## config.mk

```make
export PLATFORM = asap7
export DESIGN_NAME = pllphase_div_param
export DESIGN_NICKNAME = d
export VERILOG_FILES = /design/src/rtl/pllphase_div_param.sv
export SDC_FILE = /design/constraint.sdc
export NUM_CORES = 1
export LEC_CHECK = 0
export BUFFER_PORTS_ARGS = -buffer_cell BUFx2_ASAP7_75t_R
export CELL_PAD_IN_SITES_DETAIL_PLACEMENT = 0
export CELL_PAD_IN_SITES_GLOBAL_PLACEMENT = 1
export CORE_ASPECT_RATIO = 1.1
export CORE_MARGIN = 1.5
export CORE_UTILIZATION = 40
export CORNER = BC
export DETAILED_ROUTE_END_ITERATION = 10
export PLACE_DENSITY = 0.75
export SLEW_MARGIN = 10
export SYNTH_ARGS = -nofsm -noshare
export SYNTH_HDL_FRONTEND = slang
export SYNTH_SLANG_ARGS = --single-unit
```

## constraint.sdc

```tcl
# times in ps, capacitances in fF
create_clock -name CLK -period 460 [get_ports CLK]
set_input_delay 46 -clock CLK [delete_from_list [all_inputs] [get_ports CLK]]
set_output_delay 46 -clock CLK [all_outputs]
set_load 10 [all_outputs]
```

## src/rtl/pllphase_div_param.sv

```systemverilog
// Programmable CLK/N divider with whole-cycle phase offset, plus fixed CLK/2 and quadrature CLK/4.
// New ratio/phase values are staged in shadow registers and take effect only at a counter wrap.
module pllphase_div_param #(
    parameter int DIV_W   = 5,
    parameter int MAX_DIV = 16,
    parameter int DEF_DIV = 7
) (
    input  logic             CLK,
    input  logic             sr,
    input  logic [DIV_W-1:0] div_sel,
    input  logic [DIV_W-1:0] phase_sel,
    input  logic             upd,
    output logic             busy,
    output logic             upd_ack,
    output logic             f_out,
    output logic             sync,
    output logic             f_dvd2,
    output logic             f_dvd4_p0,
    output logic             f_dvd4_p90
);

    typedef enum logic {IDLE = 1'b0, PEND = 1'b1} state_t;

    state_t           state;
    state_t           state_nx;
    logic [DIV_W-1:0] cnt;
    logic [DIV_W-1:0] n_act;
    logic [DIV_W-1:0] p_act;
    logic [DIV_W-1:0] n_sh;
    logic [DIV_W-1:0] p_sh;
    logic [DIV_W-1:0] n_clamp;
    logic [DIV_W-1:0] p_clamp;
    logic             wrap;
    logic             capture;
    logic             apply;
    logic [DIV_W:0]   pos_raw;
    logic [DIV_W:0]   pos;
    logic [DIV_W:0]   half;

    assign wrap = (cnt == n_act - DIV_W'(1));

    always_comb begin
        n_clamp = div_sel;
        if (div_sel < DIV_W'(2)) begin
            n_clamp = DIV_W'(2);
        end else if (div_sel > DIV_W'(MAX_DIV)) begin
            n_clamp = DIV_W'(MAX_DIV);
        end
        p_clamp = phase_sel % n_clamp;
    end

    // Position within the shifted period; one extra bit so cnt < p_act never underflows.
    always_comb begin
        pos_raw = {1'b0, cnt} + {1'b0, n_act} - {1'b0, p_act};
        pos     = pos_raw;
        if (pos_raw >= {1'b0, n_act}) begin
            pos = pos_raw - {1'b0, n_act};
        end
        half = ({1'b0, n_act} + (DIV_W+1)'(1)) >> 1;
    end

    always_ff @(posedge CLK) begin
        if (sr) begin
            state <= IDLE;
        end else begin
            state <= state_nx;
        end
    end

    always_comb begin
        state_nx = state;
        case (state)
            IDLE:    if (upd)  state_nx = PEND;
            PEND:    if (wrap) state_nx = IDLE;
            default: state_nx = IDLE;
        endcase
    end

    always_comb begin
        capture = 1'b0;
        apply   = 1'b0;
        case (state)
            IDLE:    capture = upd;
            PEND:    apply   = wrap;
            default: ;
        endcase
    end

    assign busy = (state == PEND);

    always_ff @(posedge CLK) begin
        if (sr) begin
            cnt        <= '0;
            n_act      <= DIV_W'(DEF_DIV);
            p_act      <= '0;
            n_sh       <= '0;
            p_sh       <= '0;
            upd_ack    <= 1'b0;
            f_out      <= 1'b0;
            sync       <= 1'b0;
            f_dvd2     <= 1'b0;
            f_dvd4_p0  <= 1'b0;
            f_dvd4_p90 <= 1'b0;
        end else begin
            cnt <= wrap ? '0 : cnt + DIV_W'(1);
            if (apply) begin
                n_act <= n_sh;
                p_act <= p_sh;
            end
            if (capture) begin
                n_sh <= n_clamp;
                p_sh <= p_clamp;
            end
            upd_ack    <= apply;
            f_out      <= (pos < half);
            sync       <= (cnt == '0);
            f_dvd2     <= ~f_dvd2;
            f_dvd4_p0  <= ~f_dvd4_p90;
            f_dvd4_p90 <= f_dvd4_p0;
        end
    end

endmodule

```

==> impl_metrics.env, run 1 <==
export IMPL_n_antenna_cell=0
export IMPL_num_io_pins=20
export IMPL_drive_gt1_frac=0.3491
export IMPL_critical_path_class="flip-flop to flip-flop"
export IMPL_cts_resized=0
export IMPL_drc=0
export IMPL_io_buffers=19
export IMPL_clock_latency_ps=37
export IMPL_rsz0062_at_grt="no"
export IMPL_synth_xor_area_frac=0.05381
export IMPL_grt_max_degree=22
export IMPL_cts_root_buf="BUFx2"
export IMPL_grtUsageTotal=0.05148
export IMPL_start_kind="flip-flop"
export IMPL_cp_max_fo=10
export IMPL_max_cap_viol_count=0
export IMPL_postRouteWirelength_um=630
export IMPL_internal_power_uw=223.8
export IMPL_cts_inserted_buffers=5
export IMPL_setup_violations_final=0
export IMPL_die_w_um=12.02
export IMPL_die_h_um=12.92
export IMPL_fin_nets=344
export IMPL_cts_setup_buffers=0
export IMPL_p_per_area_mw_per_mm2=9320
export IMPL_hp_class="input pin to flip-flop"
export IMPL_min_period_ps=420.9
export IMPL_synthToLayoutAreaGrowth_pct=9.865
export IMPL_syn_num_nets=325
export IMPL_pre_cts_ws_ps=30.42
export IMPL_coreArea_sq_um=87.13
export IMPL_synthSimpleGateAreaFrac=0.2866
export IMPL_endpoint_kind="flip-flop"
export IMPL_layout_setup_ws_ps=39.08
export IMPL_pwr_share_clk=0.177
export IMPL_die_area_sq_um=155.2
export IMPL_vias=2474
export IMPL_maxSlewViolCount=0
export IMPL_period_share=0.9150
export IMPL_dpl_instance_area_sq_um=38.58
export IMPL_power_uw=366.2
export IMPL_synth_comb_area_leader="simple AND/OR/NAND/NOR gates"
export IMPL_peakVddDrop_v=0.002639
export IMPL_ant_nets=0
export IMPL_cp_data_required_time_ps=498
export IMPL_synth_area_sq_um=35.77
export IMPL_crit_arrival_ps=459
export IMPL_avgRoutedWirePerCell_um=1.615
export IMPL_fin_tns_setup_ps=0
export IMPL_grt_overflow_total=0
export IMPL_p_comb_frac=0.502
export IMPL_syn_inst=298
export IMPL_hold_violations=0
export IMPL_pwr_share_seq=0.321
export IMPL_switchingPower_uw=142.4
export IMPL_synth_cell_type_count=34
export IMPL_clkSlewWorstSetupHoldPaths_ps=21
export IMPL_fin_hold_ws_ps=28.96
export IMPL_switching_share=0.3889
export IMPL_fmax_mhz=2376
export IMPL_ys_seq_elements=30
export IMPL_leakagePower_uw=0.02536
export IMPL_status="finished clean"
export IMPL_synth_flop_cell="DFFHQNx1"
export IMPL_fp_row_count=36
export IMPL_grt_pass1_wl_um=1073
export IMPL_ctsHoldBuffers=0
export IMPL_drt_iter0_markers=44
export IMPL_initial_utilization=0.4105
export IMPL_cts_tree="built"
export IMPL_dpl_hpwl_um=519.2
export IMPL_yosys_warnings=1
export IMPL_dr_pass1_iters=3
export IMPL_place_congestion=0.5341
export IMPL_synth_compound_gate_area_share=0.2446
export IMPL_cts_buffer_depth=2
export IMPL_async_flop_share=0
export IMPL_htreeDepth=2
export IMPL_syn_area_per_cell_sq_um=0.1200
export IMPL_grt_pass1_vias=2356
export IMPL_ys_seq_area_frac=0.2446
export IMPL_clock_sinks=30
export IMPL_maxSlewHeadroom=0.7071
export IMPL_synth_fa_ha_area_frac=0.07990
export IMPL_worstMarginPinSlew_ps=93.74
export IMPL_finalInstanceArea_sq_um=39.29
export IMPL_skew_ps=3.370
export IMPL_viasPerCell=6.344
==> cells in the mapped netlist (2+ instances only) <==
| cell | number | area, sq um |
|---|---|---|
| INVx1 | 42 | 1.837 |
| DFFHQNx1 | 30 | 8.748 |
| NAND2x1 | 30 | 2.624 |
| OA211x2 | 18 | 2.100 |
| AND2x2 | 15 | 1.312 |
| NOR2x1 | 15 | 1.312 |
| AO21x1 | 14 | 1.225 |
| FAx1 | 14 | 2.858 |
| OR3x1 | 14 | 1.225 |
| OA21x2 | 12 | 1.225 |
| OR2x2 | 11 | 0.9623 |
| BUFx2 | 10 | 0.7290 |
| OAI21x1 | 9 | 1.050 |
| XNOR2x2 | 9 | 1.443 |
| AND3x1 | 8 | 0.6998 |
| AO32x1 | 6 | 0.6998 |
| OR4x1 | 5 | 0.5103 |
| NAND3x1 | 4 | 0.6415 |
| AND4x1 | 3 | 0.3062 |
| AO211x2 | 3 | 0.6998 |
| AOI211x1 | 3 | 0.5249 |
| AOI21x1 | 3 | 0.3499 |
| BUFx6f | 3 | 0.4374 |
| XOR2x2 | 3 | 0.4811 |
| AO21x2 | 2 | 0.2041 |
| AO221x1 | 2 | 0.2916 |
| INVx2 | 2 | 0.1166 |
| NOR3x1 | 2 | 0.3208 |
==> registers in the layout, indices dropped and copies added (netlist names) <==
signal / cells
sync: 1
n_sh: 5
busy: 1
n_act: 5
f_dvd4_p90: 1
p_act: 4
cnt: 5
upd_ack: 1
f_dvd2: 1
f_out: 1
f_dvd4_p0: 1
p_sh: 4
==> power by group through the flow <==
| stage | clock network, uW | registers, uW | logic (uW) |
|---|---|---|---|
| 2_1_floorplan | 0 | 121 | 168 |
| 3_3_place_gp | 0 | 122 | 184 |
| 3_5_place_dp | 0 | 122 | 184 |
| 4_1_cts | 65.2 | 118 | 185 |
| 5_1_grt | 68.7 | 118 | 194 |
| 6_report | 64.9 | 118 | 184 |
==> cells in the final DEF (no fill, tap or decap), types with 4 or more instances in the layout <==
cell type / synthesis / layout
BUFx3: 0 / 7
DFFHQNx1: 30 / 30
OR3x1: 14 / 14
AND2x2: 15 / 15
OA21x2: 12 / 12
AO21x1: 14 / 14
OA211x2: 18 / 18
OR4x1: 5 / 5
BUFx2: 10 / 24
NAND2x1: 30 / 30
FAx1: 14 / 14
NOR2x1: 15 / 15
INVx1: 42 / 42
XNOR2x2: 9 / 9
AO32x1: 6 / 6
AND3x1: 8 / 8
OAI21x1: 9 / 9
NAND3x1: 4 / 4
OR2x2: 11 / 11
==> routing by layer <==
metal	up-vias	global-route usage	wire length (um)
M2	1362	0.1109	251
M6	0	0	0
M1	1012	-	-
M5	0	0.009820	8
M4	11	0.01610	39
M7	-	0	0
M3	89	0.1112	330
==> worst max-delay path, cell delays in order, from the launching register on <==
cell and delay [ps]:
DFFHQNx1 37, INVx1 13, FAx1 44, FAx1 67
FAx1 37, FAx1 21, INVx1 14, FAx1 19
FAx1 21, OR2x2 31, NOR2x1 10, AO21x1 20
AO32x1 25, OAI22x1 13, AND2x2 17, AOI211x1 12
OA21x2 18
==> worst paths after layout <==
path | start | to | slack, ps | depth (start not counted)
max | p_act[1]$_SDFFE_PP0P_ | f_out$_SDFF_PP0_ | 39 | 16
min | upd | busy$_SDFF_PP0_ | 29 | 2
max reg2reg | p_act[1]$_SDFFE_PP0P_ | f_out$_SDFF_PP0_ | 39 | 16
min reg2reg | f_dvd4_p0$_SDFF_PP0_ | f_dvd4_p90$_SDFF_PP0_ | 37 | 1
==> stage by stage <==
| step | cells | util |
|---|---|---|
| finish | 390 | 0.4510 |
| global route | 390 | 0.4510 |
| CTS | 390 | 0.4510 |
| detailed placement | 382 | 0.4428 |
| global placement | 382 | 0.4428 |
| floorplan | 298 | - |
==> cell type report <==
| cell class | count | area (sq um) |
|---|---|---|
| Sequential cell | 30 | 8.748 |
| Fill cell | 484 | 47.84 |
| Multi-Input combinational cell | 210 | 23.78 |
| Tap cell | 72 | 2.100 |
| Clock buffer | 8 | 0.7144 |
| Inverter | 44 | 1.954 |
| Timing Repair Buffer | 26 | 1.997 |
==> logic make-up after synthesis <==
family | after synthesis
DFF | 30
buffers and inverters | 58
and+or+nand+nor | 110
AOI/OAI and AO/OA | 74
adders and majority gates | 14
xor gates and xnor gates | 12
Power figures use the tool's default switching activity.
==> inputs of run 2 (changes only) <==
- CELL_PAD_IN_SITES_DETAIL_PLACEMENT: 0 -> 1
==> impl_metrics.env, run 2 (synthesized netlist as in run 1, its figures left out) <==
export IMPL_vias=2509
export IMPL_cts_inserted_buffers=5
export IMPL_worstMarginPinSlew_ps=99.75
export IMPL_fmax_mhz=2374
export IMPL_utilization=0.4518
export IMPL_cts_resized=0
export IMPL_grtUsageTotal=0.05576
export IMPL_synthToLayoutAreaGrowth_pct=10.07
export IMPL_setup_violations_final=0
export IMPL_cp_max_fo=10
export IMPL_place_congestion=0.5341
export IMPL_hp_class="input pin to flip-flop"
export IMPL_hold_violations=0
export IMPL_status="finished clean"
export IMPL_dpl_hpwl_um=558.8
export IMPL_cp_data_required_time_ps=499
export IMPL_dpl_instance_area_sq_um=38.58
export IMPL_cts_buffer_depth=2
export IMPL_ant_nets=0
export IMPL_max_cap_viol_count=0
export IMPL_final_common_cell="INVx1"
export IMPL_num_io_pins=20
export IMPL_drt_iter0_markers=50
export IMPL_clock_sinks=30
export IMPL_critical_path_class="flip-flop to flip-flop"
export IMPL_final_cell_mix="INVx1 (42), NAND2x1 (30), DFFHQNx1 (30)"
export IMPL_p_per_area_mw_per_mm2=9499
export IMPL_drc=0
export IMPL_seq_area_sq_um=8.748
export IMPL_fp_row_count=36
export IMPL_pre_cts_ws_ps=26.86
export IMPL_worst_path_most_repeated_cell="FAx1"
export IMPL_slowest_delay_ps=69
export IMPL_cts_setup_buffers=0
export IMPL_min_period_ps=421.3
export IMPL_fin_nets=344
export IMPL_skew_ps=3.497
export IMPL_endpoint_kind="flip-flop"
export IMPL_initial_utilization=0.4105
export IMPL_viasPerCell=6.433
export IMPL_grt_pass1_wl_um=1166
export IMPL_start_kind="flip-flop"
export IMPL_largestRegisters="cnt x5, n_act x5, n_sh x5"
export IMPL_peakVddDrop_v=0.002533
export IMPL_dr_pass1_iters=3
export IMPL_die_h_um=12.92
export IMPL_die_w_um=12.02
export IMPL_period_share=0.9158
export IMPL_clock_latency_ps=38
export IMPL_grt_overflow_total=0
export IMPL_maxSlewHeadroom=0.6883
export IMPL_final_cells=390
export IMPL_cts_root_buf="BUFx2"
export IMPL_io_buffers=19
export IMPL_layout_setup_ws_ps=38.72
export IMPL_n_antenna_cell=0
export IMPL_leakagePower_uw=0.02545
export IMPL_finalInstanceArea_sq_um=39.37
export IMPL_ctsHoldBuffers=0
export IMPL_grt_pass1_vias=2530
export IMPL_htreeDepth=2
export IMPL_fin_tns_setup_ps=0
export IMPL_multi_input_area_sq_um=23.78
export IMPL_maxSlewViolCount=0
export IMPL_crit_arrival_ps=460
export IMPL_coreArea_sq_um=87.13
export IMPL_dp_cells=382
export IMPL_timing_critical_path_cells="FAx1 > FAx1 > FAx1 > FAx1 > INVx1 > FAx1 > FAx1 > OR2x2 > NOR2x1 > AO21x1 > AO32x1 > OAI22x1 > AND2x2 > AOI211x1 > OA21x2"
export IMPL_drive_gt1_frac=0.3491
export IMPL_avgRoutedWirePerCell_um=1.721
export IMPL_cts_tree="built"
export IMPL_clkSlewWorstSetupHoldPaths_ps=20
export IMPL_grt_max_degree=22
export IMPL_postRouteWirelength_um=671
export IMPL_fill_cells=586
export IMPL_die_area_sq_um=155.2
export IMPL_rsz0062_at_grt="no"
export IMPL_slowest_stage="FAx1"
-- run 2: cell types whose count changed in the layout (fill, tap and decap cells not counted) --
cell,change
BUFx4f,-2
BUFx12,+1
BUFx2,+1
-- run 2: worst max-delay path: cells and delay by family, from the launching register on --
family,cells,cell delay [ps]
flip-flops,1,48
adder cells (fa/ha/maj),6,213
AND/OR/NAND/NOR,3,59
AO/OA/AOI/OAI,5,88
buffers and inverters,1,14
-- run 2: final timing paths --
check	slack, ps	startpoint	to	depth (start not counted)
worst min-delay path	29	upd	busy$_SDFF_PP0_	2
worst min register to register	38	f_dvd4_p0$_SDFF_PP0_	f_dvd4_p90$_SDFF_PP0_	1
worst max register to register	39	n_act[1]$_SDFFE_PP1P_	f_out$_SDFF_PP0_	15
worst max-delay path	39	n_act[1]$_SDFFE_PP1P_	f_out$_SDFF_PP0_	15
-- run 2: routing by layer --
layer	vias to the layer above	share of wire	GRT usage	wire [um]
M3	84	0.54	0.1241	361
M6	0	0	0	0
M2	1398	0.39	0.1171	264
M4	14	0.051	0.01534	34
M5	0	0.016	0.01168	11
M1	1013	-	-	-
M7	-	0	0	0
-- run 2: per-stage QoR --
step | power [uW] | hold slack, ps
global placement | 305.1 | 37.54
global route | 388.8 | 26.90
detailed placement | 307.4 | 37.92
finish | 373.9 | 28.77
CTS | 376.4 | 27.94
floorplan | 288.6 | 35.95
-- run 2: final cells by class --
cell class | instances | area share
Sequential cell | 30 | 0.2222
Timing Repair Buffer | 26 | 0.05074
Multi-Input combinational cell | 210 | 0.6041
Clock buffer | 8 | 0.02000
Tap cell | 72 | 0.05333
Inverter | 44 | 0.04963
-- run 2: power by group --
part	internal (uW)	switching, uW
logic	82.6	102
registers	111	6.64
clock network	37.1	34.4
==> inputs of run 3 (changes only) <==
- CORE_UTILIZATION: 40 -> 48
- PLACE_DENSITY: 0.75 -> 0.86
==> impl_metrics.env, run 3 (synthesized netlist as in run 1, its figures left out) <==
export IMPL_largestRegisters="cnt x5, n_act x5, n_sh x5"
export IMPL_period_share=0.9438
export IMPL_clock_latency_ps=39
export IMPL_cts_buffer_depth=2
export IMPL_hold_violations=0
export IMPL_p_per_area_mw_per_mm2=10230
export IMPL_htreeDepth=2
export IMPL_clock_sinks=30
export IMPL_cts_tree="built"
export IMPL_ctsHoldBuffers=0
export IMPL_grt_overflow_total=0
export IMPL_place_congestion=0.5577
export IMPL_fin_tns_setup_ps=0
export IMPL_ant_nets=0
export IMPL_dr_pass1_iters=2
export IMPL_dpl_hpwl_um=573.8
export IMPL_worstMarginPinSlew_ps=93.39
export IMPL_min_period_ps=434.2
export IMPL_num_io_pins=20
export IMPL_coreArea_sq_um=73.13
export IMPL_use_m3=0.1534
export IMPL_fmax_mhz=2303
export IMPL_die_h_um=12.05
export IMPL_fin_hold_ws_ps=27.73
export IMPL_grtUsageTotal=0.06624
export IMPL_drt_iter0_markers=67
export IMPL_fp_row_count=33
export IMPL_pwr_share_seq=0.291
export IMPL_start_kind="flip-flop"
export IMPL_m4WireLength_um=41
export IMPL_hp_class="input pin to flip-flop"
export IMPL_clkSlewWorstSetupHoldPaths_ps=23
export IMPL_rr_worst_depth=16
export IMPL_cts_setup_buffers=0
export IMPL_pwr_share_clk=0.251
export IMPL_initial_utilization=0.4890
export IMPL_final_common_cell="INVx1"
export IMPL_n_antenna_cell=0
export IMPL_critical_path_class="flip-flop to flip-flop"
export IMPL_cts_root_buf="BUFx2"
export IMPL_switchingPower_uw=147.8
export IMPL_drc=0
export IMPL_utilization=0.5409
export IMPL_cts_inserted_buffers=5
export IMPL_vias=2545
export IMPL_internal_power_uw=256.7
export IMPL_wl_m2_um=255
export IMPL_switching_share=0.3653
export IMPL_p_comb_frac=0.459
export IMPL_power_uw=404.5
export IMPL_grt_pass1_wl_um=1177
export IMPL_busiest_layer="M3"
export IMPL_status="finished clean"
export IMPL_cp_data_required_time_ps=499
export IMPL_grt_max_degree=22
export IMPL_synthToLayoutAreaGrowth_pct=10.60
export IMPL_leakagePower_uw=0.02587
export IMPL_grtUsagem2=0.1320
export IMPL_viasPerCell=6.628
export IMPL_maxSlewViolCount=0
export IMPL_grt_pass1_vias=2499
export IMPL_m3_length_um=392
export IMPL_die_w_um=11.23
export IMPL_avgRoutedWirePerCell_um=1.823
export IMPL_rsz0062_at_grt="no"
export IMPL_skew_ps=3.240
export IMPL_drive_gt1_frac=0.3491
export IMPL_grt_util_m4=0.01714
export IMPL_io_buffers=19
export IMPL_final_cell_mix="INVx1 (42), NAND2x1 (30), DFFHQNx1 (30)"
export IMPL_min_path_cells=2
export IMPL_r2r_slack_ps=26
export IMPL_maxSlewHeadroom=0.7082
export IMPL_max_cap_viol_count=0
export IMPL_crit_arrival_ps=473
export IMPL_fin_nets=344
export IMPL_peakVddDrop_v=0.002453
export IMPL_endpoint_kind="flip-flop"
export IMPL_cp_max_fo=10
export IMPL_cts_resized=0
export IMPL_postRouteWirelength_um=700
export IMPL_die_area_sq_um=135.4
export IMPL_setup_violations_final=0
## run 3: cell count changes in the layout (fill, tap and decap cells not counted)
cell	previous run	this run
BUFx2	25	24
BUFx24	0	1
## run 3: cell type report
cell class / count / area, sq um
sequential: 30 / 8.748
timing repair buffer: 26 / 1.997
tap: 66 / 1.925
inverter: 44 / 1.954
fill: 557 / 33.58
clock buffer: 8 / 1.152
multi-input combinational: 210 / 23.78
## run 3: metal layers
metal  vias to the layer above  share of wire
M1                        1013              -
M7                           -              0
M5                           0          0.016
M4                          12          0.059
M2                        1419           0.36
M6                           0              0
M3                         101           0.56
## run 3: path summary, 6_finish.rpt
| kind | endpoint | startpoint |
|---|---|---|
| max | f_out$_SDFF_PP0_ | p_act[1]$_SDFFE_PP0P_ |
| max reg2reg | f_out$_SDFF_PP0_ | p_act[1]$_SDFFE_PP0P_ |
| min reg2reg | f_dvd4_p90$_SDFF_PP0_ | f_dvd4_p0$_SDFF_PP0_ |
| min | busy$_SDFF_PP0_ | upd |
## run 3: power by group through the flow
stage	clock [uW]	sequential [uW]	combinational, uW
floorplan	0	121	168
global placement	0	121	183
detailed placement	0	122	186
CTS	102	118	187
global route	105	118	195
finish	101	118	186
## run 3: metrics by stage
stage | cell area [sq um] | setup WS [ps] | instances
after floorplan | 35.76 | 36.11 | 298
after global placement | 38.40 | 36.42 | 376
after detailed placement | 38.40 | 24.53 | 376
after CTS | 39.56 | 23.51 | 384
after global routing | 39.56 | 6.511 | 384
final | 39.56 | 25.84 | 384
## run 3: worst max-delay path, cell delays in order, from the launching register on
cell,delay [ps]
DFFHQNx1,38
INVx1,13
FAx1,43
FAx1,71
FAx1,40
FAx1,22
INVx1,15
FAx1,20
FAx1,22
OR2x2,32
NOR2x1,11
AO21x1,20
AO32x1,25
OAI22x1,13
AND2x2,17
AOI211x1,12
OA21x2,18
